This design was run with modified .lib files in place of the original ASAP7 PDK's. Gate delays, capacitances and power were changed (see the excerpt below), so these are not the results of the original ASAP7. The PDK's .lef, .gds and wire RC files are unchanged.

`src/rtl/seg7_pkg.sv`:
```
// Shared constants for the seven-segment scan driver: active-low hex table,
// the all-off pattern, the dp bit position and a width helper.
package seg7_pkg;

  localparam int unsigned DP_BIT      = 7;
  localparam logic [7:0]  SEG_ALL_OFF = 8'hFF;

  // Active-low patterns for 0..F, dp off; bit6..0 = g..a
  localparam logic [7:0] HEX_SEG [16] = '{
    8'hC0, 8'hF9, 8'hA4, 8'hB0, 8'h99, 8'h92, 8'h82, 8'hF8,
    8'h80, 8'h90, 8'h88, 8'h83, 8'hC6, 8'hA1, 8'h86, 8'h8E
  };

  // Bits needed to hold 0..v-1; never less than 1 so single-digit builds still get a register.
  function automatic int unsigned clog2(input int unsigned v);
    int unsigned r;
    r = 1;
    while ((32'd1 << r) < v) r++;
    return r;
  endfunction

endpackage

```
`src/rtl/seg7_hex_decode.sv`:
```
// Combinational hex nibble + dp to active-low seven-segment pattern.
module seg7_hex_decode
  import seg7_pkg::*;
(
  input  logic [3:0] nibble,
  input  logic       dp,
  output logic [7:0] pattern
);

  always_comb begin
    pattern         = HEX_SEG[nibble];
    pattern[DP_BIT] = ~dp;
  end

endmodule

```
`src/rtl/seg7_scan_driver.sv`:
```
// Time-multiplexed N-digit seven-segment driver with prescaled scan, dead time,
// leading-zero suppression and a frame-synchronous double-buffered load.
module seg7_scan_driver
  import seg7_pkg::*;
#(
  parameter int unsigned NUM_DIGITS     = 4,
  parameter int unsigned SCAN_DIV       = 50000,
  parameter int unsigned DEAD_CYCLES    = 16,
  parameter bit          AN_ACTIVE_LOW  = 1,
  parameter bit          SEG_ACTIVE_LOW = 1
) (
  input  logic                    clk,
  input  logic                    rst,
  input  logic                    load,
  input  logic [4*NUM_DIGITS-1:0] value,
  input  logic [NUM_DIGITS-1:0]   dp_in,
  input  logic [NUM_DIGITS-1:0]   blank_in,
  input  logic                    lzs_en,
  output logic [7:0]              seg,
  output logic [NUM_DIGITS-1:0]   an,
  output logic                    pending,
  output logic                    frame_start
);

  localparam int unsigned CNT_W = clog2(SCAN_DIV);
  localparam int unsigned DIG_W = clog2(NUM_DIGITS);

  localparam logic [CNT_W-1:0]      CNT_LAST = CNT_W'(SCAN_DIV - 1);
  localparam logic [CNT_W-1:0]      CNT_DEAD = CNT_W'(DEAD_CYCLES);
  localparam logic [DIG_W-1:0]      DIG_LAST = DIG_W'(NUM_DIGITS - 1);
  localparam logic [NUM_DIGITS-1:0] AN_OFF   = AN_ACTIVE_LOW ? '1 : '0;
  localparam logic [7:0]            SEG_OFF  = SEG_ACTIVE_LOW ? SEG_ALL_OFF : ~SEG_ALL_OFF;

  logic [CNT_W-1:0]      cnt;
  logic [DIG_W-1:0]      dig;
  logic                  slot_end, frame_end, dead;

  logic [4*NUM_DIGITS-1:0] pend_value, sh_value;
  logic [NUM_DIGITS-1:0]   pend_dp, pend_blank, sh_dp, sh_blank;

  logic [3:0]            nib_sel;
  logic                  dp_sel, blank_sel, supp_sel;
  logic [7:0]            dec_pat, pat;
  logic [NUM_DIGITS-1:0] an_on;

  assign slot_end  = (cnt == CNT_LAST);
  assign frame_end = slot_end && (dig == DIG_LAST);
  assign dead      = (cnt < CNT_DEAD);

  always_ff @(posedge clk or posedge rst) begin
    if (rst) begin
      cnt         <= '0;
      dig         <= '0;
      frame_start <= 1'b0;
    end else begin
      frame_start <= frame_end;
      if (slot_end) begin
        cnt <= '0;
        dig <= (dig == DIG_LAST) ? '0 : dig + 1'b1;
      end else begin
        cnt <= cnt + 1'b1;
      end
    end
  end

  // Shadow takes the pending contents held before this edge, so a load coinciding
  // with the boundary lands in pending and waits a further frame.
  always_ff @(posedge clk or posedge rst) begin
    if (rst) begin
      pending    <= 1'b0;
      pend_value <= '0;
      pend_dp    <= '0;
      pend_blank <= '0;
      sh_value   <= '0;
      sh_dp      <= '0;
      sh_blank   <= '1;
    end else begin
      if (frame_end && pending) begin
        sh_value <= pend_value;
        sh_dp    <= pend_dp;
        sh_blank <= pend_blank;
      end
      if (load) begin
        pend_value <= value;
        pend_dp    <= dp_in;
        pend_blank <= blank_in;
        pending    <= 1'b1;
      end else if (frame_end) begin
        pending <= 1'b0;
      end
    end
  end

  // A digit is lzs-suppressed when it and every digit to its left hold zero.
  always_comb begin
    nib_sel   = '0;
    dp_sel    = 1'b0;
    blank_sel = 1'b0;
    supp_sel  = 1'b0;
    an_on     = '0;
    for (int unsigned k = 0; k < NUM_DIGITS; k++) begin
      if (DIG_W'(k) == dig) begin
        nib_sel   = sh_value[4*k +: 4];
        dp_sel    = sh_dp[k];
        blank_sel = sh_blank[k];
        supp_sel  = lzs_en && (k != 0);
        for (int unsigned j = k; j < NUM_DIGITS; j++) begin
          if (sh_value[4*j +: 4] != 4'h0) supp_sel = 1'b0;
        end
        an_on[k] = !dead && !sh_blank[k];
      end
    end
  end

  seg7_hex_decode u_dec (
    .nibble  (nib_sel),
    .dp      (dp_sel),
    .pattern (dec_pat)
  );

  always_comb begin
    pat = dec_pat;
    if (dead || blank_sel) begin
      pat = SEG_ALL_OFF;
    end else if (supp_sel) begin
      pat         = SEG_ALL_OFF;
      pat[DP_BIT] = ~dp_sel;
    end
  end

  always_ff @(posedge clk or posedge rst) begin
    if (rst) begin
      an  <= AN_OFF;
      seg <= SEG_OFF;
    end else begin
      an  <= AN_ACTIVE_LOW ? ~an_on : an_on;
      seg <= SEG_ACTIVE_LOW ? pat : ~pat;
    end
  end

endmodule

```
`config.mk`:
```
export PLATFORM = asap7
export DESIGN_NAME = seg7_scan_driver
export DESIGN_NICKNAME = d
export VERILOG_FILES = /design/src/rtl/seg7_pkg.sv /design/src/rtl/seg7_hex_decode.sv /design/src/rtl/seg7_scan_driver.sv
export SDC_FILE = /design/constraint.sdc
export NUM_CORES = 1
export LEC_CHECK = 0
export BUFFER_PORTS_ARGS = -buffer_cell BUFx2_ASAP7_75t_R
export CAP_MARGIN = 15
export CORE_MARGIN = 0.75
export CORE_UTILIZATION = 28
export CORNER = TC
export DETAILED_ROUTE_END_ITERATION = 8
export PLACE_DENSITY_LB_ADDON = 0.15
export SYNTH_ARGS = -nofsm -noshare
export SYNTH_HDL_FRONTEND = slang
export SYNTH_SLANG_ARGS = --single-unit
export TC_NLDM_LIB_FILES = /design/modified/asap7sc7p5t_AO_RVT_TT_nldm_211120.lib /design/modified/asap7sc7p5t_INVBUF_RVT_TT_nldm_220122.lib /design/modified/asap7sc7p5t_OA_RVT_TT_nldm_211120.lib /design/modified/asap7sc7p5t_SIMPLE_RVT_TT_nldm_211120.lib /design/modified/asap7sc7p5t_SEQ_RVT_TT_nldm_220123.lib
```
`constraint.sdc`:
```
# times in ps, capacitances in fF
create_clock -name clk -period 810 [get_ports clk]
set_input_delay 162 -clock clk [delete_from_list [all_inputs] [get_ports clk]]
set_output_delay 162 -clock clk [all_outputs]
set_load 5 [all_outputs]
```
`asap7_excerpts/config.mk`:
```
# Some lines of asap7/config.mk
# A value set with ?= is a default, which the design's own settings replace.
export DONT_USE_CELLS          = *x1p*_ASAP7* *xp*_ASAP7*
export DONT_USE_CELLS          += SDF* ICG*
export IO_PLACER_H             ?= M4
export IO_PLACER_V             ?= M5
export PLACE_DENSITY ?= 0.60
export MIN_ROUTING_LAYER       ?= M2
export MIN_CLK_ROUTING_LAYER   ?= M4
export MAX_ROUTING_LAYER       ?= M7
```
`asap7_excerpts/tech.lef`:
```
# Some lines of asap7/lef/asap7_tech_1x_201209.lef
LAYER M1
  TYPE ROUTING ;
  DIRECTION VERTICAL ;
  PITCH 0.036 ;
  WIDTH 0.018 ;
END M1
LAYER M2
  TYPE ROUTING ;
  DIRECTION HORIZONTAL ;
  WIDTH 0.018 ;
  PITCH 0.045 0.036 ;
END M2
LAYER M3
  TYPE ROUTING ;
  DIRECTION VERTICAL ;
  PITCH 0.036 ;
  WIDTH 0.018 ;
END M3
LAYER M4
  TYPE ROUTING ;
  DIRECTION HORIZONTAL ;
  PITCH 0.048 ;
  WIDTH 0.024 ;
END M4
LAYER M5
  TYPE ROUTING ;
  DIRECTION VERTICAL ;
  PITCH 0.048 ;
  WIDTH 0.024 ;
END M5
LAYER M6
  TYPE ROUTING ;
  DIRECTION HORIZONTAL ;
  PITCH 0.064 ;
  WIDTH 0.032 ;
END M6
LAYER M7
  TYPE ROUTING ;
  DIRECTION VERTICAL ;
  PITCH 0.064 ;
  WIDTH 0.032 ;
  TYPE ROUTING ;
  DIRECTION VERTICAL ;
END M7
# Some lines of asap7/lef/asap7sc7p5t_28_R_1x_220121a.lef
SITE asap7sc7p5t
  CLASS CORE ;
  SIZE 0.054 BY 0.270 ;
END asap7sc7p5t
```
`asap7_excerpts/setRC.tcl`:
```
# Some lines of asap7/setRC.tcl
# kohm/um and fF/um, for estimates until the routed wires are extracted.
set_layer_rc -layer M2 -resistance 4.62311E-02 -capacitance 1.84542E-01
set_layer_rc -layer M3 -resistance 3.63251E-02 -capacitance 1.53955E-01
set_layer_rc -layer M4 -resistance 2.03083E-02 -capacitance 1.89434E-01
set_layer_rc -layer M5 -resistance 1.93005E-02 -capacitance 1.71593E-01
set_layer_rc -layer M6 -resistance 1.18619E-02 -capacitance 1.76146E-01
set_layer_rc -layer M7 -resistance 1.25311E-02 -capacitance 1.47030E-01
set_wire_rc -signal -resistance 3.23151E-02 -capacitance 1.73323E-01
set_wire_rc -clock -resistance 5.13971E-02 -capacitance 1.44549E-01
```
`asap7_excerpts/modified/cells.lib`:
```
/* modified .lib: these are not the original PDK's values */
/* Excerpt of the modified library that the flow read. It holds, for a selection of cell families,
   the type with the most total area after synthesis (run 1). It also covers part of the worst setup
   path after layout (run 1). Delay tables are given for some arcs of that path, cut to the rows and
   columns near its slews and loads. Of an arc's conditions, only those that set its delay on the
   path are kept. The other tables are samples, cut to their first index points. All files have the
   units and conditions of the first. Other cells, attributes and tables are omitted. */
/* /design/modified/asap7sc7p5t_AO_RVT_TT_nldm_211120.lib (modified) */
library (asap7sc7p5t_AO_RVT_TT_nldm_211120) {
  delay_model : table_lookup;
  capacitive_load_unit (1,ff);
  leakage_power_unit : "1pW";
  time_unit : "1ps";
  voltage_unit : "1V";
  nom_voltage : 0.7;
  lu_table_template (delay_template_7x7_x1) {
    variable_1 : input_net_transition;
    variable_2 : total_output_net_capacitance;
  }
  cell (AOI21x1_ASAP7_75t_R) {
    area : 0.11664;
    leakage_power () {
      value : 274.231;
    }
    pin (Y) {
      direction : output;
      function : "(!A1 * !B) + (!A2 * !B)";
      timing () {
        related_pin : "B";
        timing_sense : negative_unate;
        timing_type : combinational;
        when : "(A1 * !A2)";
        cell_rise (delay_template_7x7_x1) {
          index_1 ("20, 40");
          index_2 ("0.36, 0.72");
          values ( \
            "14.254, 16.2199", \
            "18.353, 20.8953" \
          );
        }
      }
    }
    pin (A1) {
      direction : input;
      capacitance : 1.4129;
    }
    pin (A2) {
      direction : input;
      capacitance : 1.22338;
    }
    pin (B) {
      direction : input;
      capacitance : 1.44065;
    }
  }
}
/* /design/modified/asap7sc7p5t_INVBUF_RVT_TT_nldm_220122.lib (modified) */
library (asap7sc7p5t_INVBUF_RVT_TT_nldm_211120) {
  lu_table_template (delay_template_7x7_x1) {
    variable_1 : input_net_transition;
    variable_2 : total_output_net_capacitance;
  }
  cell (BUFx2_ASAP7_75t_R) {
    area : 0.0729;
    leakage_power () {
      value : 201.91;
    }
    pin (Y) {
      direction : output;
      function : "A";
      timing () {
        related_pin : "A";
        timing_sense : positive_unate;
        timing_type : combinational;
        cell_rise (delay_template_7x7_x1) {
          index_1 ("5, 10");
          index_2 ("1.44, 2.88");
          values ( \
            "24.3375, 29.1025", \
            "26.8922, 31.5571" \
          );
        }
      }
    }
    pin (A) {
      direction : input;
      capacitance : 0.721277;
    }
  }
  cell (INVx1_ASAP7_75t_R) {
    area : 0.04374;
    leakage_power () {
      value : 53.7167;
    }
    pin (Y) {
      direction : output;
      function : "!A";
      timing () {
        related_pin : "A";
        timing_sense : negative_unate;
        timing_type : combinational;
        cell_rise (delay_template_7x7_x1) {
          index_1 ("5, 10, 20");
          index_2 ("0.72, 1.44");
          values ( \
            "8.01229, 11.4158", \
            "10.0913, 13.4744", \
            "13.4481, 17.7116" \
          );
        }
      }
    }
    pin (A) {
      direction : input;
      capacitance : 0.582732;
    }
  }
}
/* /design/modified/asap7sc7p5t_OA_RVT_TT_nldm_211120.lib (modified) */
library (asap7sc7p5t_OA_RVT_TT_nldm_211120) {
  lu_table_template (delay_template_7x7_x1) {
    variable_1 : input_net_transition;
    variable_2 : total_output_net_capacitance;
  }
  cell (OA21x2_ASAP7_75t_R) {
    area : 0.10206;
    leakage_power () {
      value : 200.939;
    }
    pin (Y) {
      direction : output;
      function : "(A1 * B) + (A2 * B)";
      timing () {
        related_pin : "A1";
        timing_sense : positive_unate;
        timing_type : combinational;
        cell_rise (delay_template_7x7_x1) {
          index_1 ("5, 10");
          index_2 ("1.44, 2.88, 5.76");
          values ( \
            "26.2936, 30.8909, 38.8701", \
            "28.1895, 32.7836, 40.753" \
          );
        }
      }
    }
    pin (A1) {
      direction : input;
      capacitance : 0.615699;
    }
    pin (A2) {
      direction : input;
      capacitance : 0.649229;
    }
    pin (B) {
      direction : input;
      capacitance : 0.635646;
    }
  }
}
/* /design/modified/asap7sc7p5t_SIMPLE_RVT_TT_nldm_211120.lib (modified) */
library (asap7sc7p5t_SIMPLE_RVT_TT_nldm_211120) {
  lu_table_template (delay_template_7x7_x1) {
    variable_1 : input_net_transition;
    variable_2 : total_output_net_capacitance;
  }
  power_lut_template (power_template_7x7_x1) {
    variable_1 : input_transition_time;
    variable_2 : total_output_net_capacitance;
  }
  cell (AND2x2_ASAP7_75t_R) {
    area : 0.08748;
    leakage_power () {
      value : 278.602;
    }
    pin (Y) {
      direction : output;
      function : "(A * B)";
      timing () {
        related_pin : "B";
        timing_sense : positive_unate;
        timing_type : combinational;
        cell_fall (delay_template_7x7_x1) {
          index_1 ("40, 80, 160, 320");
          index_2 ("1.44, 2.88");
          values ( \
            "48.0989, 53.0888", \
            "62.2933, 67.6093", \
            "82.2192, 88.1626", \
            "110.002, 116.849" \
          );
        }
      }
      internal_power () {
        related_pin : "B";
        rise_power (power_template_7x7_x1) {
          index_1 ("5, 10, 20");
          index_2 ("1.44, 2.88, 5.76");
          values ( \
            "0.168093, 0.175703, 0.183495", \
            "0.164846, 0.172373, 0.180344", \
            "0.158998, 0.163366, 0.170317" \
          );
        }
      }
    }
    pin (A) {
      direction : input;
      capacitance : 0.579991;
    }
    pin (B) {
      direction : input;
      capacitance : 0.631586;
    }
  }
  cell (MAJx2_ASAP7_75t_R) {
    area : 0.13122;
    leakage_power () {
      value : 326.424;
    }
    pin (Y) {
      direction : output;
      function : "(A * B) + (A * C) + (B * C)";
      timing () {
        related_pin : "A";
        timing_sense : positive_unate;
        timing_type : combinational;
        cell_rise (delay_template_7x7_x1) {
          index_1 ("5, 10");
          index_2 ("1.44, 2.88, 5.76");
          values ( \
            "32.2736, 38.0005, 47.7242", \
            "34.4705, 40.186, 49.9093" \
          );
        }
      }
    }
    pin (A) {
      direction : input;
      capacitance : 0.693237;
    }
    pin (B) {
      direction : input;
      capacitance : 1.30814;
    }
    pin (C) {
      direction : input;
      capacitance : 1.11245;
    }
  }
  cell (NAND2x1_ASAP7_75t_R) {
    area : 0.08748;
    leakage_power () {
      value : 92.1479;
    }
    pin (Y) {
      direction : output;
      function : "(!A) + (!B)";
      timing () {
        related_pin : "A";
        timing_sense : negative_unate;
        timing_type : combinational;
        cell_rise (delay_template_7x7_x1) {
          index_1 ("5, 10");
          index_2 ("0.72, 1.44");
          values ( \
            "12.245, 15.7427", \
            "14.2691, 17.8817" \
          );
        }
      }
      internal_power () {
        related_pin : "B";
        rise_power (power_template_7x7_x1) {
          index_1 ("5, 10");
          index_2 ("0.72, 1.44");
          values ( \
            "0.178383, 0.185479", \
            "0.171366, 0.176925" \
          );
        }
      }
    }
    pin (A) {
      direction : input;
      capacitance : 0.960478;
    }
    pin (B) {
      direction : input;
      capacitance : 0.960621;
    }
  }
  cell (NOR2x1_ASAP7_75t_R) {
    area : 0.08748;
    leakage_power () {
      value : 137.866;
    }
    pin (Y) {
      direction : output;
      function : "(!A * !B)";
      timing () {
        related_pin : "A";
        timing_sense : negative_unate;
        timing_type : combinational;
        cell_rise (delay_template_7x7_x1) {
          index_1 ("5, 10, 20");
          index_2 ("0.72, 1.44");
          values ( \
            "16.903, 22.0127", \
            "19.6414, 24.7915", \
            "23.9892, 29.7199" \
          );
        }
      }
    }
    pin (A) {
      direction : input;
      capacitance : 1.15156;
    }
    pin (B) {
      direction : input;
      capacitance : 1.16976;
    }
  }
  cell (OR3x1_ASAP7_75t_R) {
    area : 0.08748;
    pin (Y) {
      direction : output;
      function : "(A) + (B) + (C)";
      timing () {
        related_pin : "B";
        timing_sense : positive_unate;
        timing_type : combinational;
        cell_fall (delay_template_7x7_x1) {
          index_1 ("80, 160, 320");
          index_2 ("2.88, 5.76, 11.52");
          values ( \
            "89.263, 107.447, 140.557", \
            "107.346, 125.84, 159.197", \
            "135.444, 154.573, 188.227" \
          );
        }
      }
    }
    pin (A) {
      direction : input;
      capacitance : 0.68615;
    }
    pin (B) {
      direction : input;
      capacitance : 0.641552;
    }
    pin (C) {
      direction : input;
      capacitance : 0.641884;
    }
  }
  cell (OR4x1_ASAP7_75t_R) {
    area : 0.10206;
    leakage_power () {
      value : 174.101;
    }
    pin (Y) {
      direction : output;
      function : "(A) + (B) + (C) + (D)";
    }
    pin (A) {
      direction : input;
      capacitance : 0.691563;
    }
    pin (B) {
      direction : input;
      capacitance : 0.640152;
    }
    pin (C) {
      direction : input;
      capacitance : 0.635421;
    }
    pin (D) {
      direction : input;
      capacitance : 0.657989;
    }
  }
  cell (OR4x2_ASAP7_75t_R) {
    area : 0.11664;
    pin (Y) {
      direction : output;
      function : "(A) + (B) + (C) + (D)";
      timing () {
        related_pin : "A";
        timing_sense : positive_unate;
        timing_type : combinational;
        cell_fall (delay_template_7x7_x1) {
          index_1 ("40, 80, 160");
          index_2 ("11.52, 23.04, 46.08");
          values ( \
            "125.421, 160.777, 226.383", \
            "144.045, 179.459, 245.055", \
            "171.706, 207.842, 274.192" \
          );
        }
      }
    }
    pin (A) {
      direction : input;
      capacitance : 0.689332;
    }
    pin (B) {
      direction : input;
      capacitance : 0.639829;
    }
    pin (C) {
      direction : input;
      capacitance : 0.636056;
    }
    pin (D) {
      direction : input;
      capacitance : 0.656256;
    }
  }
  cell (TIEHIx1_ASAP7_75t_R) {
    area : 0.04374;
    leakage_power () {
      value : 1.34155;
    }
    pin (H) {
      direction : output;
      function : "1";
    }
  }
  cell (XOR2x2_ASAP7_75t_R) {
    area : 0.16038;
    leakage_power () {
      value : 459.446;
    }
    pin (Y) {
      direction : output;
      function : "(A * !B) + (!A * B)";
      timing () {
        related_pin : "A";
        timing_sense : positive_unate;
        timing_type : combinational;
        when : "!B";
        cell_rise (delay_template_7x7_x1) {
          index_1 ("5, 10");
          index_2 ("1.44, 2.88");
          values ( \
            "24.1892, 28.2916", \
            "25.4559, 29.5555" \
          );
        }
      }
    }
    pin (A) {
      direction : input;
      capacitance : 1.12342;
    }
    pin (B) {
      direction : input;
      capacitance : 1.18588;
    }
  }
}
/* /design/modified/asap7sc7p5t_SEQ_RVT_TT_nldm_220123.lib (modified) */
library (asap7sc7p5t_SEQ_RVT_TT_nldm_220123) {
  lu_table_template (delay_template_7x7) {
    variable_1 : input_net_transition;
    variable_2 : total_output_net_capacitance;
  }
  power_lut_template (passive_power_template_7x1) {
    variable_1 : input_transition_time;
  }
  cell (DFFASRHQNx1_ASAP7_75t_R) {
    area : 0.37908;
    leakage_power () {
      value : 375.122;
    }
    pin (QN) {
      direction : output;
      function : "IQN";
      timing () {
        related_pin : "CLK";
        timing_sense : non_unate;
        timing_type : rising_edge;
        cell_fall (delay_template_7x7) {
          index_1 ("20, 40, 80");
          index_2 ("11.52, 23.04");
          values ( \
            "137.42, 187.05", \
            "144.699, 194.291", \
            "155.231, 204.836" \
          );
        }
      }
    }
    pin (CLK) {
      direction : input;
      capacitance : 0.430496;
      internal_power () {
        when : "(!D * !RESETN * !SETN * !QN)";
        rise_power (passive_power_template_7x1) {
          index_1 ("5, 10");
          values ( \
            "0.331097, 0.327494" \
          );
        }
      }
    }
    pin (D) {
      direction : input;
      capacitance : 0.522361;
    }
    pin (RESETN) {
      direction : input;
      capacitance : 0.688005;
    }
    pin (SETN) {
      direction : input;
      capacitance : 1.00389;
    }
    ff (IQN,IQNN) {
      clear : "!SETN";
      clocked_on : "CLK";
      next_state : "!D";
      preset : "!RESETN";
    }
  }
}
```
The following results are with the modified .lib, not the original.
==> Word-level counts from Yosys, hierarchy flattened <==
Memories as Yosys holds them, arrays and structs flattened.
Index checks and enable logic that the tools add are counted.
{ "word_totals": {"reg_bits": 80, "latch_bits": 0, "mem_bits_rw": 0, "rom_bits": 128, "inputBits": 28, "memories": 1} }
{ "classes": {"addsub": 2, "mul": 0, "div_mod_pow": 0, "n_lt_le_gt_ge": 2, "eq_ne": 5, "shift": 0, "n_mux": 33, "bitwise": 3, "n_reduce_logical": 17} }
{ "mem_list": {"columns": ["memory", "words", "word_bits", "read_ports", "rd_ports_with_merged_regs", "write_ports", "line_no", "rtl"], "rows": [
  ["(no name shown)", 16, 8, 1, 0, 0, "seg7_hex_decode.sv:11", "pattern = HEX_SEG[nibble];"]
]} }
{ "op_table": {"columns": ["operator", "count"], "rows": [
  ["1-bit 2-to-1 mux", 23],
  ["7-bit 2-to-1 mux", 3],
  ["16-bit by 1-bit adder with 16-bit output, second input constant", 1],
  ["16-bit == test, second input constant", 1],
  ["16-bit by 5-bit less-than comparator with 1-bit output, second input constant", 1],
  ["16-bit 2-to-1 mux", 1],
  ["4-bit 2-to-1 mux", 4],
  ["4-bit nonzero test", 3],
  ["8-bit 2-to-1 mux", 1],
  ["1-bit logical AND", 6],
  ["5-bit greater-or-equal comparator, second input constant", 1],
  ["1-bit logical NOT", 5],
  ["4-bit inverter with 5-bit output", 1],
  ["2-bit == test, first input constant", 2],
  ["4-bit inverter", 1],
  ["2-bit by 1-bit adder with 2-bit output, second input constant", 1],
  ["1-bit by 2-bit == test with 1-bit output, first input constant", 1],
  ["2-bit == test, second input constant", 1],
  ["2-bit logical NOT", 1],
  ["2-bit 2-to-1 mux", 1],
  ["2-bit nonzero test", 1],
  ["1-bit logical OR", 1],
  ["1-bit inverter", 1]
]} }

==> Depth between registers and ports, before layout <==
Gate-level depths: netlist (run 1).
{ "logic_depth": {"word_depth": 11, "depth_mapped": 7} }

==> Modules after synthesis <==
From an unflattened synthesis (run 1), not the netlist that was laid out.
{ "hier_totals": {"cells_unflattened": 357, "hier_area_um2": 56.104} }
{ "by_module_without_submodules": {"columns": ["module", "instances", "cells_per_inst", "area_each_um2", "seq_area_each_um2"], "rows": [
  ["seg7_scan_driver", 1, 325, 52.940, 30.326],
  ["seg7_hex_decode", 1, 32, 3.164, 0.000]
]} }

==> Worst setup path after synthesis (run 1) <==
No wires, ideal clock.
{ "synth_path": {"path_type": "reg2reg", "startpoint": "register cnt[0]", "endpoint": "register cnt[15]", "setup_ps": 25.3, "t_arrival_ps": 461.6, "t_required_ps": 784.7, "setup_slack_ps": 323.1, "path_stages_with_launch": 7, "n_path_buf": 1, "synth_period_minus_slack_ps": 486.9, "cell_sequence": "DFFASRHQNx1 OR5x2 OR3x1 BUFx3 OR4x1 XOR2x2 AND2x4"} }
{ "synth_between": {"elab_chain_len": 2} }
{ "synth_lines": {"columns": ["element", "line_no", "rtl"], "rows": [
  ["start: declaration", "seg7_scan_driver.sv:34", "logic [CNT_W-1:0] cnt;"],
  ["start signal: assignment", "seg7_scan_driver.sv:61", "cnt <= cnt + 1'b1;"],
  ["16-bit by 1-bit adder with 16-bit output / 16-bit == test (equally long branches)", "seg7_scan_driver.sv:61, seg7_scan_driver.sv:46", null],
  ["16-bit 2-to-1 mux *", "seg7_scan_driver.sv:57", "if (slot_end) begin"]
]} }
Mark *: on every way between the ends. The rest lies on a longest branch, timed or not.
A chain may end at the register's enable or synchronous reset.

==> Worst setup path in the final report (run 1) <==
{ "layout_path": {"startpoint": "register dig[1]", "endpoint": "register sh_value[11]"} }
{ "layout_between": {"elab_chain_len": 3} }
{ "layout_lines": {"columns": ["element", "line_no", "rtl"], "rows": [
  ["start: declaration", "seg7_scan_driver.sv:35", "logic [DIG_W-1:0] dig;"],
  ["start signal: assignment", "seg7_scan_driver.sv:59", "dig <= (dig == DIG_LAST) ? '0 : dig + 1'b1;"],
  ["2-bit == test", "seg7_scan_driver.sv:47", "assign frame_end = slot_end && (dig == DIG_LAST);"],
  ["1-bit logical AND", "seg7_scan_driver.sv:47", null],
  ["1-bit logical AND", "seg7_scan_driver.sv:78", "if (frame_end && pending) begin"],
  ["end signal: assignment", "seg7_scan_driver.sv:79", "sh_value <= pend_value;"],
  ["end: declaration", "seg7_scan_driver.sv:38", "logic [4*NUM_DIGITS-1:0] pend_value, sh_value;"]
]} }
No other way between the ends.

==> The excerpt's cells in the synthesized netlist (run 1) <==
{ "synth_cell_usage": {"columns": ["lib_cell", "count", "area_um2"], "rows": [
  ["DFFASRHQNx1", 80, 30.326],
  ["AND2x2", 40, 3.499],
  ["NAND2x1", 36, 3.149],
  ["AOI21x1", 25, 2.916],
  ["OA21x2", 25, 2.552],
  ["XOR2x2", 8, 1.283],
  ["INVx1", 26, 1.137],
  ["OR4x1", 8, 0.816],
  ["OR3x1", 8, 0.700],
  ["BUFx2", 8, 0.583],
  ["NOR2x1", 2, 0.175],
  ["MAJx2", 1, 0.131],
  ["OR4x2", 1, 0.117],
  ["TIEHIx1", 1, 0.044],
  ["other types (23)", 79, 10.177],
  ["total", 348, 57.606]
]} }

==> Slew, load and delay along the final worst setup path (run 1) <==
Extracted parasitics: loads include the wires, and delays are computed at the effective capacitance, not at the whole load.
{ "layout_launch": {"path_type": "reg2reg", "launch_clock_arrival_ps": 101.7} }
{ "layout_arcs": {"columns": ["lib_cell", "arc", "edge_in_out", "input_wire_delay_ps", "input_transition_ps", "fanout", "load_cap_fF", "arc_delay_ps"], "rows": [
  ["DFFASRHQNx1", "CLK to QN", "rise to fall", 0.0, 38.4, 17, 16.24, 163.8],
  ["OR3x1", "B to Y", "fall to fall", 1.3, 165.5, 2, 3.18, 110.1],
  ["OR4x2", "A to Y", "fall to fall", 0.2, 54.1, 24, 18.79, 152.4],
  ["AND2x2", "B to Y", "fall to fall", 5.0, 138.9, 1, 1.72, 78.0],
  ["AOI21x1", "B to Y", "fall to rise", 0.2, 24.1, 1, 0.59, 16.4]
]} }
{ "layout_capture": {"t_arrival_ps": 629.2, "t_required_ps": 886.6, "setup_slack_ps": 257.5} }

The following results are with the modified .lib, not the original.
==> results of run 1 <==
==> worst max-delay path: cells and delay by family, from the launching register on <==
| family | cells | cell delay [ps] |
|---|---|---|
| compound gates | 1 | 16 |
| flops | 1 | 164 |
| simple gates | 3 | 341 |
==> kinds of logic (layout without fill, tap and decap cells) <==
logic type	Yosys count	in the layout
fa+ha+maj	1	1
compound gates	92	92
simple gates	121	121
other cells	1	80
flops	80	80
buf+inv	43	88
xor+xnor	10	10
==> through the flow <==
step	power, mW	cells
after CTS	0.229	576
after global routing	0.235	576
after global placement	0.121	560
final	0.227	576
after floorplan	0.117	427
after detailed placement	0.121	560
==> final cells by class <==
class	instances	share of cell area, %
Multi-Input combinational cell	224	35.6
Sequential cell	80	44.0
Clock inverter	3	1.40
Tap cell	104	4.40
Tie cell	80	5.08
Inverter	27	1.80
Timing Repair Buffer	45	4.85
Clock buffer	13	2.90
==> flip-flops by register name, summed over array words and instances, names as in the netlist <==
signal,count
pend_dp,4
seg,8
pend_blank,4
dig,2
sh_value,16
an,4
pend_value,16
pending,1
frame_start,1
sh_blank,4
sh_dp,4
cnt,16
==> power groups by stage <==
stage	clock [mW]	combinational, mW	sequential, mW
2_1_floorplan	0	0.0104	0.107
3_3_place_gp	0	0.0139	0.107
3_5_place_dp	0	0.0141	0.107
4_1_cts	0.112	0.0141	0.103
5_1_grt	0.116	0.0151	0.103
6_report	0.110	0.0139	0.103
==> final timing paths <==
kind / endpoint / slack (ps) / cells after the start
max: sh_value[11]$_DFFE_PP0P_ / 257 / 4
min: sh_blank[0]$_DFFE_PP1P_ / 69 / 1
max reg2reg: sh_value[11]$_DFFE_PP0P_ / 257 / 4
min reg2reg: sh_blank[0]$_DFFE_PP1P_ / 69 / 1
max in group asynchronous: seg[4]$_DFF_PP1_ / 501 / 3
min in group asynchronous: pend_dp[1]$_DFFE_PP0P_ / 77 / 2
==> layer usage <==
metal | routed length (microns) | global-route usage (%)
M2 | 445 | 12.5
M3 | 444 | 8.96
M4 | 60 | 1.77
M5 | 37 | 2.24
M6 | 0 | 0
M7 | 0 | 0
==> cell usage in the layout, fill, tap and decap left out, types with 3 or more instances in the layout <==
master	synthesis	final
AO221x1_ASAP7_75t_R	6	6
XOR2x2_ASAP7_75t_R	8	8
BUFx3_ASAP7_75t_R	2	4
CKINVDCx5p33_ASAP7_75t_R	0	3
AND5x1_ASAP7_75t_R	3	3
AND2x2_ASAP7_75t_R	40	40
OA211x2_ASAP7_75t_R	7	7
AO21x1_ASAP7_75t_R	9	9
TIEHIx1_ASAP7_75t_R	1	80
AO211x2_ASAP7_75t_R	7	7
OR4x1_ASAP7_75t_R	8	8
AND3x1_ASAP7_75t_R	7	7
OA21x2_ASAP7_75t_R	25	25
OAI21x1_ASAP7_75t_R	5	5
INVx1_ASAP7_75t_R	26	24
OR3x1_ASAP7_75t_R	8	8
AOI211x1_ASAP7_75t_R	6	6
BUFx16f_ASAP7_75t_R	0	3
AND4x1_ASAP7_75t_R	6	6
BUFx4_ASAP7_75t_R	0	9
AOI21x1_ASAP7_75t_R	25	25
DFFASRHQNx1_ASAP7_75t_R	80	80
NAND2x1_ASAP7_75t_R	36	36
BUFx2_ASAP7_75t_R	8	41
==> flow_summary.json, run 1 <==
{
  "critical_path_peak_fanout": 24,
  "totalWireLength_microns": 987,
  "worst_slew_margin_relative_to_its_limit_pct": 30.7,
  "worst_slack_ps": 257,
  "yosys_warnings": 1,
  "cts-buffers-inserted": 9,
  "final_util_pct": 34.3,
  "drt_pass1_iterations": 3,
  "worst_pin_slew_ps": 222,
  "place_congestion": 0.519,
  "crit_chain": "OR3x1 -> OR4x2 -> AND2x2 -> AOI21x1",
  "sw_frac_of_total_pct": 26.0,
  "grt_pass1_vias": 3199,
  "netlist_top_cells_area": "DFFASRHQNx1_ASAP7_75t_R 53%, AND2x2_ASAP7_75t_R 6.1%, NAND2x1_ASAP7_75t_R 5.5%",
  "iteration_0_drc_count_of_the_detailed_router": 88,
  "synth-async-reset-ratio_pct": 100,
  "timing.critical_path.arrival_ps": 629,
  "worstSkewPairLatency_ps": 104,
  "netlist.area_leader.share_pct": 52.6,
  "die-area_sq_um": 251,
  "area_of_all_sequential_standard_cells_sq_um": 30.3,
  "fmaxAchievable_mhz": 1810,
  "share_of_synthesized_cell_area_in_full_adder_half_adder_and_majority_cells_pct": 0.228,
  "final_ant_viol_nets": 0,
  "min_path_type": "reg -> reg",
  "via_count": 3483,
  "setup_viol": 0,
  "die_w_microns": 15.8,
  "cp.required_ps": 887,
  "drc": 0,
  "cell_internal_power_dissipation_mw": 0.168,
  "clk_pin_slew_ps": 38,
  "post_cts_resize_count": 0,
  "hold-worst-slack_ps": 69.1,
  "final_max_slew_viols": 0,
  "outcome": "finished, final reports clean",
  "nNetsFinal": 495,
  "setup.worst_path.class": "reg -> reg",
  "setup_repair_after_global_routing_missed_its_margin": "false",
  "max_stage_delay_ps": 164,
  "antenna_cells_inserted": 0,
  "stdcell_area_sq_um": 68.9,
  "area.growth.synth_to_final_pct": 19.6,
  "h-tree-depth": 3,
  "wire_length_of_the_first_global_routing_pass_mm": 1.62,
  "fin_crit_ps": 553,
  "io_buffers": 41,
  "switching_power_mw": 0.0590,
  "synth.distinct_cells": 37,
  "power_density_mw_per_mm2": 3290,
  "cellLeakagePower_nw": 79.3,
  "place_hpwl_microns": 705,
  "synthCells": 348,
  "nature_of_the_critical_path_startpoint": "flop",
  "worst_case_setup_slack_after_placement_ps": 261,
  "synth_compound_gate_area_share_pct": 20.0,
  "cts.sink_count": 80,
  "grt_max_degree": 49,
  "synth_common_cells": "80 x DFFASRHQNx1_ASAP7_75t_R, 40 x AND2x2_ASAP7_75t_R, 36 x NAND2x1_ASAP7_75t_R",
  "grt_usage_pct": 5.14,
  "synth_simple_gate_area_share_pct": 19.5,
  "placement.cell_area_sq_um": 65.9,
  "timing.rr.start": "dig[1]$_DFFE_PP0P_",
  "area_of_the_multi_input_gates_sq_um": 24.5,
  "synth.ff_latch_count": 80,
  "clock-root-buffer": "BUFx4_ASAP7_75t_R",
  "worst_hold_path_startpoint": "pend_blank[0]$_DFFE_PP0P_",
  "global_route.overflow_total": 0,
  "cp-startpoint": "dig[1]$_DFFE_PP0P_",
  "cts_max_path_buffers": 2,
  "fill_cells": 975,
  "dominant_combinational_cell_family_by_area_after_synthesis": "compound AO/OA/AOI/OAI gates",
  "netlist_area_pre_place_sq_um": 57.6,
  "hold_buffers": 0,
  "core_sq_um": 201,
  "synth_most_common_cell": "DFFASRHQNx1_ASAP7_75t_R",
  "power.share.sequential_pct": 45.5,
  "syn-mean-instance-area_sq_um": 0.166,
  "ys_seq_area_share_pct": 52.6,
  "post_cts_setup_driven_buffer_insertion_count": 0,
  "clock_skew_ps": 7.53,
  "timing.final.hold_violations": 0,
  "drive_above_1_share_pct": 35.0,
  "synthFlopType": "DFFASRHQNx1_ASAP7_75t_R",
  "initial_core_utilization_pct": 28.7,
  "proportion_of_power_drawn_by_combinational_gates_pct": 6.1,
  "die_h_microns": 15.8,
  "cts_tree": "built",
  "synth_top_cell_by_area": "DFFASRHQNx1_ASAP7_75t_R",
  "route.detailed.vias_per_inst": 6.05,
  "floorplan.io_pins": 42,
  "post_synth_xor_area_fraction_pct": 2.78,
  "worst_ir_drop_vdd_uv": 875,
  "totalNegativeSetupSlack_ps": 0,
  "post-route-period-util_pct": 68.2,
  "critical_path.endpoint_type": "flop",
  "placement_rows": 52,
  "cap_violations": 0,
  "crit_slowest_cell": "DFFASRHQNx1_ASAP7_75t_R",
  "route.detailed.wl_per_inst_microns": 1.71,
  "clock_power_share_pct": 48.4
}
Note: power is estimated with default switching activity, not from simulation.
==> run 2: changes to the inputs <==
clock period = 470 ps   (was 810 ps; I/O delays follow)
The following results are with the modified .lib, not the original.
==> run 2 against run 1 <==
Net effect: design area up 1.3%; routed wire length up 3.3%; critical path depth up 2; global-route usage up 0.14 points; clock power up 16%; combinational power up 73%; first-iteration DRC count down 1.1%; cell count up 4.2%; via count up 3.7%; clock skew up 0.44 ps; power up 45%.
==> flow_summary.json, run 2 (same netlist as run 1, synthesis figures left out) <==
{
  "worstSkewPairLatency_ps": 100,
  "critical_path.endpoint_type": "flop",
  "via_count": 3611,
  "fmaxAchievable_mhz": 2140,
  "drt_pass1_iterations": 3,
  "proportion_of_power_drawn_by_combinational_gates_pct": 7.3,
  "sw_frac_of_total_pct": 27.0,
  "die_w_microns": 15.8,
  "nature_of_the_critical_path_startpoint": "flop",
  "cp.required_ps": 544,
  "h-tree-depth": 3,
  "antenna_cells_inserted": 0,
  "worst_slew_margin_relative_to_its_limit_pct": 18.5,
  "m3RoutedLength_microns": 481,
  "timing.final.hold_violations": 0,
  "core_sq_um": 201,
  "totalWireLength_mm": 1.02,
  "crit_slowest_cell": "DFFASRHQNx1_ASAP7_75t_R",
  "worst_slack_ps": 1.89,
  "grt_usage_pct": 5.28,
  "io_buffers": 41,
  "placement.cell_area_sq_um": 67.9,
  "drive_above_1_share_pct": 38.1,
  "hold-worst-slack_ps": 14.3,
  "outcome": "finished, final reports clean",
  "route.detailed.wl_per_inst_microns": 1.70,
  "worst_case_setup_slack_after_placement_ps": 0.687,
  "m4RoutedLength_microns": 51,
  "route.detailed.vias_per_inst": 6.02,
  "worst_pin_slew_ps": 261,
  "floorplan.io_pins": 42,
  "number_of_buffer_and_inverter_stages_on_the_critical_path": 1,
  "die-area_sq_um": 251,
  "clock_power_share_pct": 38.7,
  "cts-buffers-inserted": 9,
  "setup_viol": 0,
  "final_max_slew_viols": 0,
  "crit_chain": "OR3x2 -> OR2x6 -> OR4x2 -> BUFx6f -> AND2x2 -> AOI21x1",
  "layout_top_registers": "cnt (16), pend_value (16), sh_value (16)",
  "top_routing_layer_in_use": "M5",
  "iteration_0_drc_count_of_the_detailed_router": 87,
  "min_path_type": "in -> reg",
  "hold_buffers": 0,
  "wire_length_of_the_first_global_routing_pass_mm": 1.68,
  "switching_power_mw": 0.0890,
  "nNetsFinal": 519,
  "setup_repair_after_global_routing_missed_its_margin": "true",
  "fin_crit_ps": 468,
  "timing.critical_path.arrival_ps": 542,
  "layout.cells.most_common_list": "80 x DFFASRHQNx1_ASAP7_75t_R, 80 x TIEHIx1_ASAP7_75t_R, 41 x BUFx2_ASAP7_75t_R",
  "clock_skew_ps": 7.97,
  "post-route-period-util_pct": 99.6,
  "routedLengthm2_microns": 458,
  "power_density_mw_per_mm2": 4720,
  "initial_core_utilization_pct": 28.7,
  "critical_path_peak_fanout": 12,
  "worst_ir_drop_vdd_uv": 1190,
  "hold_depth": 2,
  "clk_pin_slew_ps": 36,
  "fill_cells": 969,
  "grt_max_degree": 61,
  "die_h_microns": 15.8,
  "grt_pass1_vias": 3422,
  "critical_path.top_delay_family": "simple AND/OR/NAND/NOR gates",
  "cell_internal_power_dissipation_mw": 0.240,
  "ff2ff_path_depth": 6,
  "timing.critical_path.depth": 6,
  "setup.worst_path.class": "reg -> reg",
  "place_congestion": 0.525,
  "final_ant_viol_nets": 0,
  "global_route.overflow_total": 0,
  "place_hpwl_microns": 740,
  "cts.sink_count": 80,
  "drc": 0,
  "cts_tree": "built",
  "cellLeakagePower_nw": 86.0,
  "total_power_mw": 0.329,
  "cts_max_path_buffers": 2,
  "power.share.sequential_pct": 54.0,
  "max_stage_delay_ps": 96,
  "placement_rows": 52,
  "cap_violations": 0,
  "final_util_pct": 34.7,
  "stdcell_area_sq_um": 69.8,
  "clock-root-buffer": "BUFx4_ASAP7_75t_R",
  "area.growth.synth_to_final_pct": 21.2
}
## run 2: cell types whose count changed in the layout (fill, tap and decap cells not counted), moves of 3 or more
| cell | delta |
|---|---|
| CKINVDCx5p33_ASAP7_75t_R | -3 |
| BUFx6f_ASAP7_75t_R | +4 |
| BUFx3_ASAP7_75t_R | +20 |
| BUFx16f_ASAP7_75t_R | -3 |
| INVx3_ASAP7_75t_R | +3 |
## run 2: per-stage QoR
stage / TNS, ps / std cells
finish: 0 / 600
global route: -156 / 600
CTS: 0 / 598
detailed placement: 0 / 581
global placement: 0 / 581
floorplan: -25.7 / 427
## run 2: area by class of cell
class | instances | area [sq um] | share of cell area [%]
Inverter | 27 | 1.24 | 1.78
Multi-Input combinational cell | 224 | 24.5 | 35.1
Sequential cell | 80 | 30.3 | 43.5
Tap cell | 104 | 3.03 | 4.35
Clock inverter | 5 | 0.365 | 0.522
Timing Repair Buffer | 69 | 5.67 | 8.13
Clock buffer | 11 | 1.15 | 1.65
Tie cell | 80 | 3.50 | 5.01
## run 2: worst paths after layout
kind	start	endpoint	slack, ps
worst max-delay path	cnt[1]$_DFF_PP0_	sh_value[6]$_DFFE_PP0P_	2
worst min-delay path	load	pending$_DFFE_PP0P_	14
worst max register to register	cnt[1]$_DFF_PP0_	sh_value[6]$_DFFE_PP0P_	2
worst min register to register	pend_value[0]$_DFFE_PP0P_	sh_value[0]$_DFFE_PP0P_	67
max in group asynchronous	rst	sh_value[7]$_DFFE_PP0P_	278
min in group asynchronous	rst	pending$_DFFE_PP0P_	35
## run 2: repair_timing
item / 4_1_cts / 5_1_grt
pin swaps: 2 / 1
gates resized for setup: 0 / 4
gates cloned: 0 / 1
endpoints found under the hold margin: 0 / 0
setup endpoints to repair: 1 / 25
setup buffers: 1 / 1
## run 2: metal layers
metal	up-vias	global-route usage (%)
M1	1401	-
M2	2063	12.8
M3	116	9.75
M4	31	1.84
M5	0	1.66
M6	0	0
M7	-	0
## run 2: power by group through the flow
stage | Sequential [mW] | Clock [mW] | Combinational [mW]
2_1_floorplan | 0.183 | 0 | 0.0179
3_5_place_dp | 0.184 | 0 | 0.0241
3_3_place_gp | 0.184 | 0 | 0.0239
6_report | 0.178 | 0.128 | 0.0240
4_1_cts | 0.178 | 0.131 | 0.0241
5_1_grt | 0.178 | 0.138 | 0.0260
==> run 3: changes to the inputs <==
==> constraint.sdc (replaced) <==
# times in ps, capacitances in fF
create_clock -name clk -period 470 [get_ports clk]
set_input_delay 23.5 -clock clk [delete_from_list [all_inputs] [get_ports clk]]
set_output_delay 23.5 -clock clk [all_outputs]
set_load 5 [all_outputs]
The following results are with the modified .lib, not the original.
==> run 3 against run 2 <==
Net effect: sequential power hardly changed; hold slack worse by 3.7 ps; utilization is 2.8 points higher; register-to-register slack better by 4 ps; sequential share of layout area is 3.3 points lower; clock power is 4% higher; power is 6.8% higher; critical path depth is 1 lower; routed wire length is 2.0% higher.
==> flow_summary.json, run 3 (same netlist as run 1, synthesis figures left out) <==
{
  "drive_above_1_share_pct": 46.4,
  "global_route.overflow_total": 0,
  "final_ant_viol_nets": 0,
  "final_max_slew_viols": 0,
  "timing.critical_path.arrival_ps": 543,
  "drt_pass1_iterations": 4,
  "use_m4_pct": 1.32,
  "routedLengthm2_microns": 468,
  "post-route-period-util_pct": 98.7,
  "grt_use_m2_pct": 13.2,
  "via_count": 3921,
  "total_power_mw": 0.352,
  "cellLeakagePower_nw": 93.8,
  "route.detailed.wl_per_inst_microns": 1.54,
  "clock_skew_ps": 6.82,
  "layout_top_registers": "cnt (16), pend_value (16), sh_value (16)",
  "place_congestion": 0.533,
  "timing.final.hold_violations": 0,
  "layout.cells.most_common_list": "118 x BUFx2_ASAP7_75t_R, 80 x DFFASRHQNx1_ASAP7_75t_R, 80 x TIEHIx1_ASAP7_75t_R",
  "worst_slack_ps": 6.22,
  "grt_max_degree": 57,
  "fill_cells": 1029,
  "gr-max-usage-layer": "M2",
  "worst_case_setup_slack_after_placement_ps": 3.26,
  "antenna_cells_inserted": 0,
  "place_hpwl_microns": 733,
  "placement_rows": 52,
  "drc": 0,
  "cts.sink_count": 80,
  "m3RoutedLength_microns": 494,
  "setup_viol": 0,
  "route.detailed.vias_per_inst": 5.79,
  "nature_of_the_critical_path_startpoint": "flop",
  "cp.required_ps": 549,
  "final_util_pct": 37.6,
  "die_h_microns": 15.8,
  "core_sq_um": 201,
  "worstSkewPairLatency_ps": 101,
  "grt_pass1_vias": 3804,
  "io_buffers": 41,
  "grt_usage_pct": 5.51,
  "worst_ir_drop_vdd_uv": 1200,
  "clk_pin_slew_ps": 37,
  "cts_max_path_buffers": 2,
  "nNetsFinal": 596,
  "fin_crit_ps": 464,
  "initial_core_utilization_pct": 28.7,
  "worst_slew_margin_relative_to_its_limit_pct": 35.2,
  "area.growth.synth_to_final_pct": 31.0,
  "gr-usage-m3_pct": 10.5,
  "power_density_mw_per_mm2": 4660,
  "totalWireLength_mm": 1.04,
  "critical_path.endpoint_type": "flop",
  "wire_length_of_the_first_global_routing_pass_mm": 1.77,
  "m4RoutedLength_microns": 45,
  "min_path_type": "in -> async",
  "mostFrequentLayoutCell": "BUFx2_ASAP7_75t_R",
  "worst_pin_slew_ps": 208,
  "setup.worst_path.class": "reg -> reg",
  "h-tree-depth": 3,
  "die_w_microns": 15.8,
  "cts_tree": "built",
  "cap_violations": 0,
  "iteration_0_drc_count_of_the_detailed_router": 69,
  "die-area_sq_um": 251,
  "cts-buffers-inserted": 9,
  "outcome": "finished, final reports clean",
  "post_cts_resize_count": 0,
  "critical_path_peak_fanout": 5,
  "setup_repair_after_global_routing_missed_its_margin": "true",
  "fmaxAchievable_mhz": 2160,
  "floorplan.io_pins": 42,
  "clock-root-buffer": "BUFx4_ASAP7_75t_R"
}
==> run 3: report_power, final <==
group	switching, mW	total, mW	internal [mW]
Combinational	0.0180	0.0406	0.0225
Sequential	0.00580	0.178	0.172
Clock	0.0751	0.133	0.0583
==> run 3: final timing paths <==
check	start	endpoint	slack, ps	cells past startpoint
max in group asynchronous	rst	dig[1]$_DFFE_PP0P_	299	5
setup reg to reg	cnt[0]$_DFF_PP0_	cnt[15]$_DFF_PP0_	6	5
hold / removal	rst	pend_dp[0]$_DFFE_PP0P_	11	4
min in group clk	value[5]	pend_value[5]$_DFFE_PP0P_	22	5
setup / recovery	cnt[0]$_DFF_PP0_	cnt[15]$_DFF_PP0_	6	5
hold reg to reg	pend_dp[1]$_DFFE_PP0P_	sh_dp[1]$_DFFE_PP0P_	67	1
==> run 3: area by class of cell <==
cell class | instances | area [sq um] | share of cell area (%)
timing repair buffer | 146 | 11.3 | 15.0
multi-input combinational | 224 | 24.5 | 32.5
tie | 80 | 3.50 | 4.64
clock inverter | 5 | 0.452 | 0.599
inverter | 27 | 1.24 | 1.64
clock buffer | 11 | 1.15 | 1.53
tap | 104 | 3.03 | 4.02
sequential | 80 | 30.3 | 40.2
==> run 3: stage by stage <==
| stage | std cells | setup TNS (ps) | hold slack (ps) | instance area, sq um |
|---|---|---|---|---|
| 3_5_place_dp | 582 | 0 | 57.1 | 68.1 |
| 3_3_place_gp | 582 | 0 | 56.4 | 68.1 |
| 5_1_grt | 677 | -4.51 | 11.7 | 75.5 |
| 6_report | 677 | 0 | 10.6 | 75.5 |
| 2_1_floorplan | 427 | -25.7 | 27.6 | 61.1 |
| 4_1_cts | 676 | 0 | 10.2 | 75.4 |
==> run 3: routing by layer <==
layer | vias up | part of all wire [%]
M1 | 1555 | -
M4 | 32 | 4.3
M2 | 2234 | 45
M5 | 0 | 3.0
M7 | - | 0
M3 | 100 | 48
M6 | 0 | 0
==> run 3: what timing repair did <==
action	4_1_cts	5_1_grt
cloned	0	0
pin swaps	1	1
hold endpoints to repair	70	0
setup buffers	1	1
endpoints found under the setup margin	1	16
hold buffers	77	0
==> run 3: worst max-delay path: stages (launching register included) <==
cell,delay (ps)
DFFASRHQNx1_ASAP7_75t_R,94
OR5x2_ASAP7_75t_R,122
OR3x1_ASAP7_75t_R,79
OR4x1_ASAP7_75t_R,75
XOR2x2_ASAP7_75t_R,43
AND2x4_ASAP7_75t_R,29
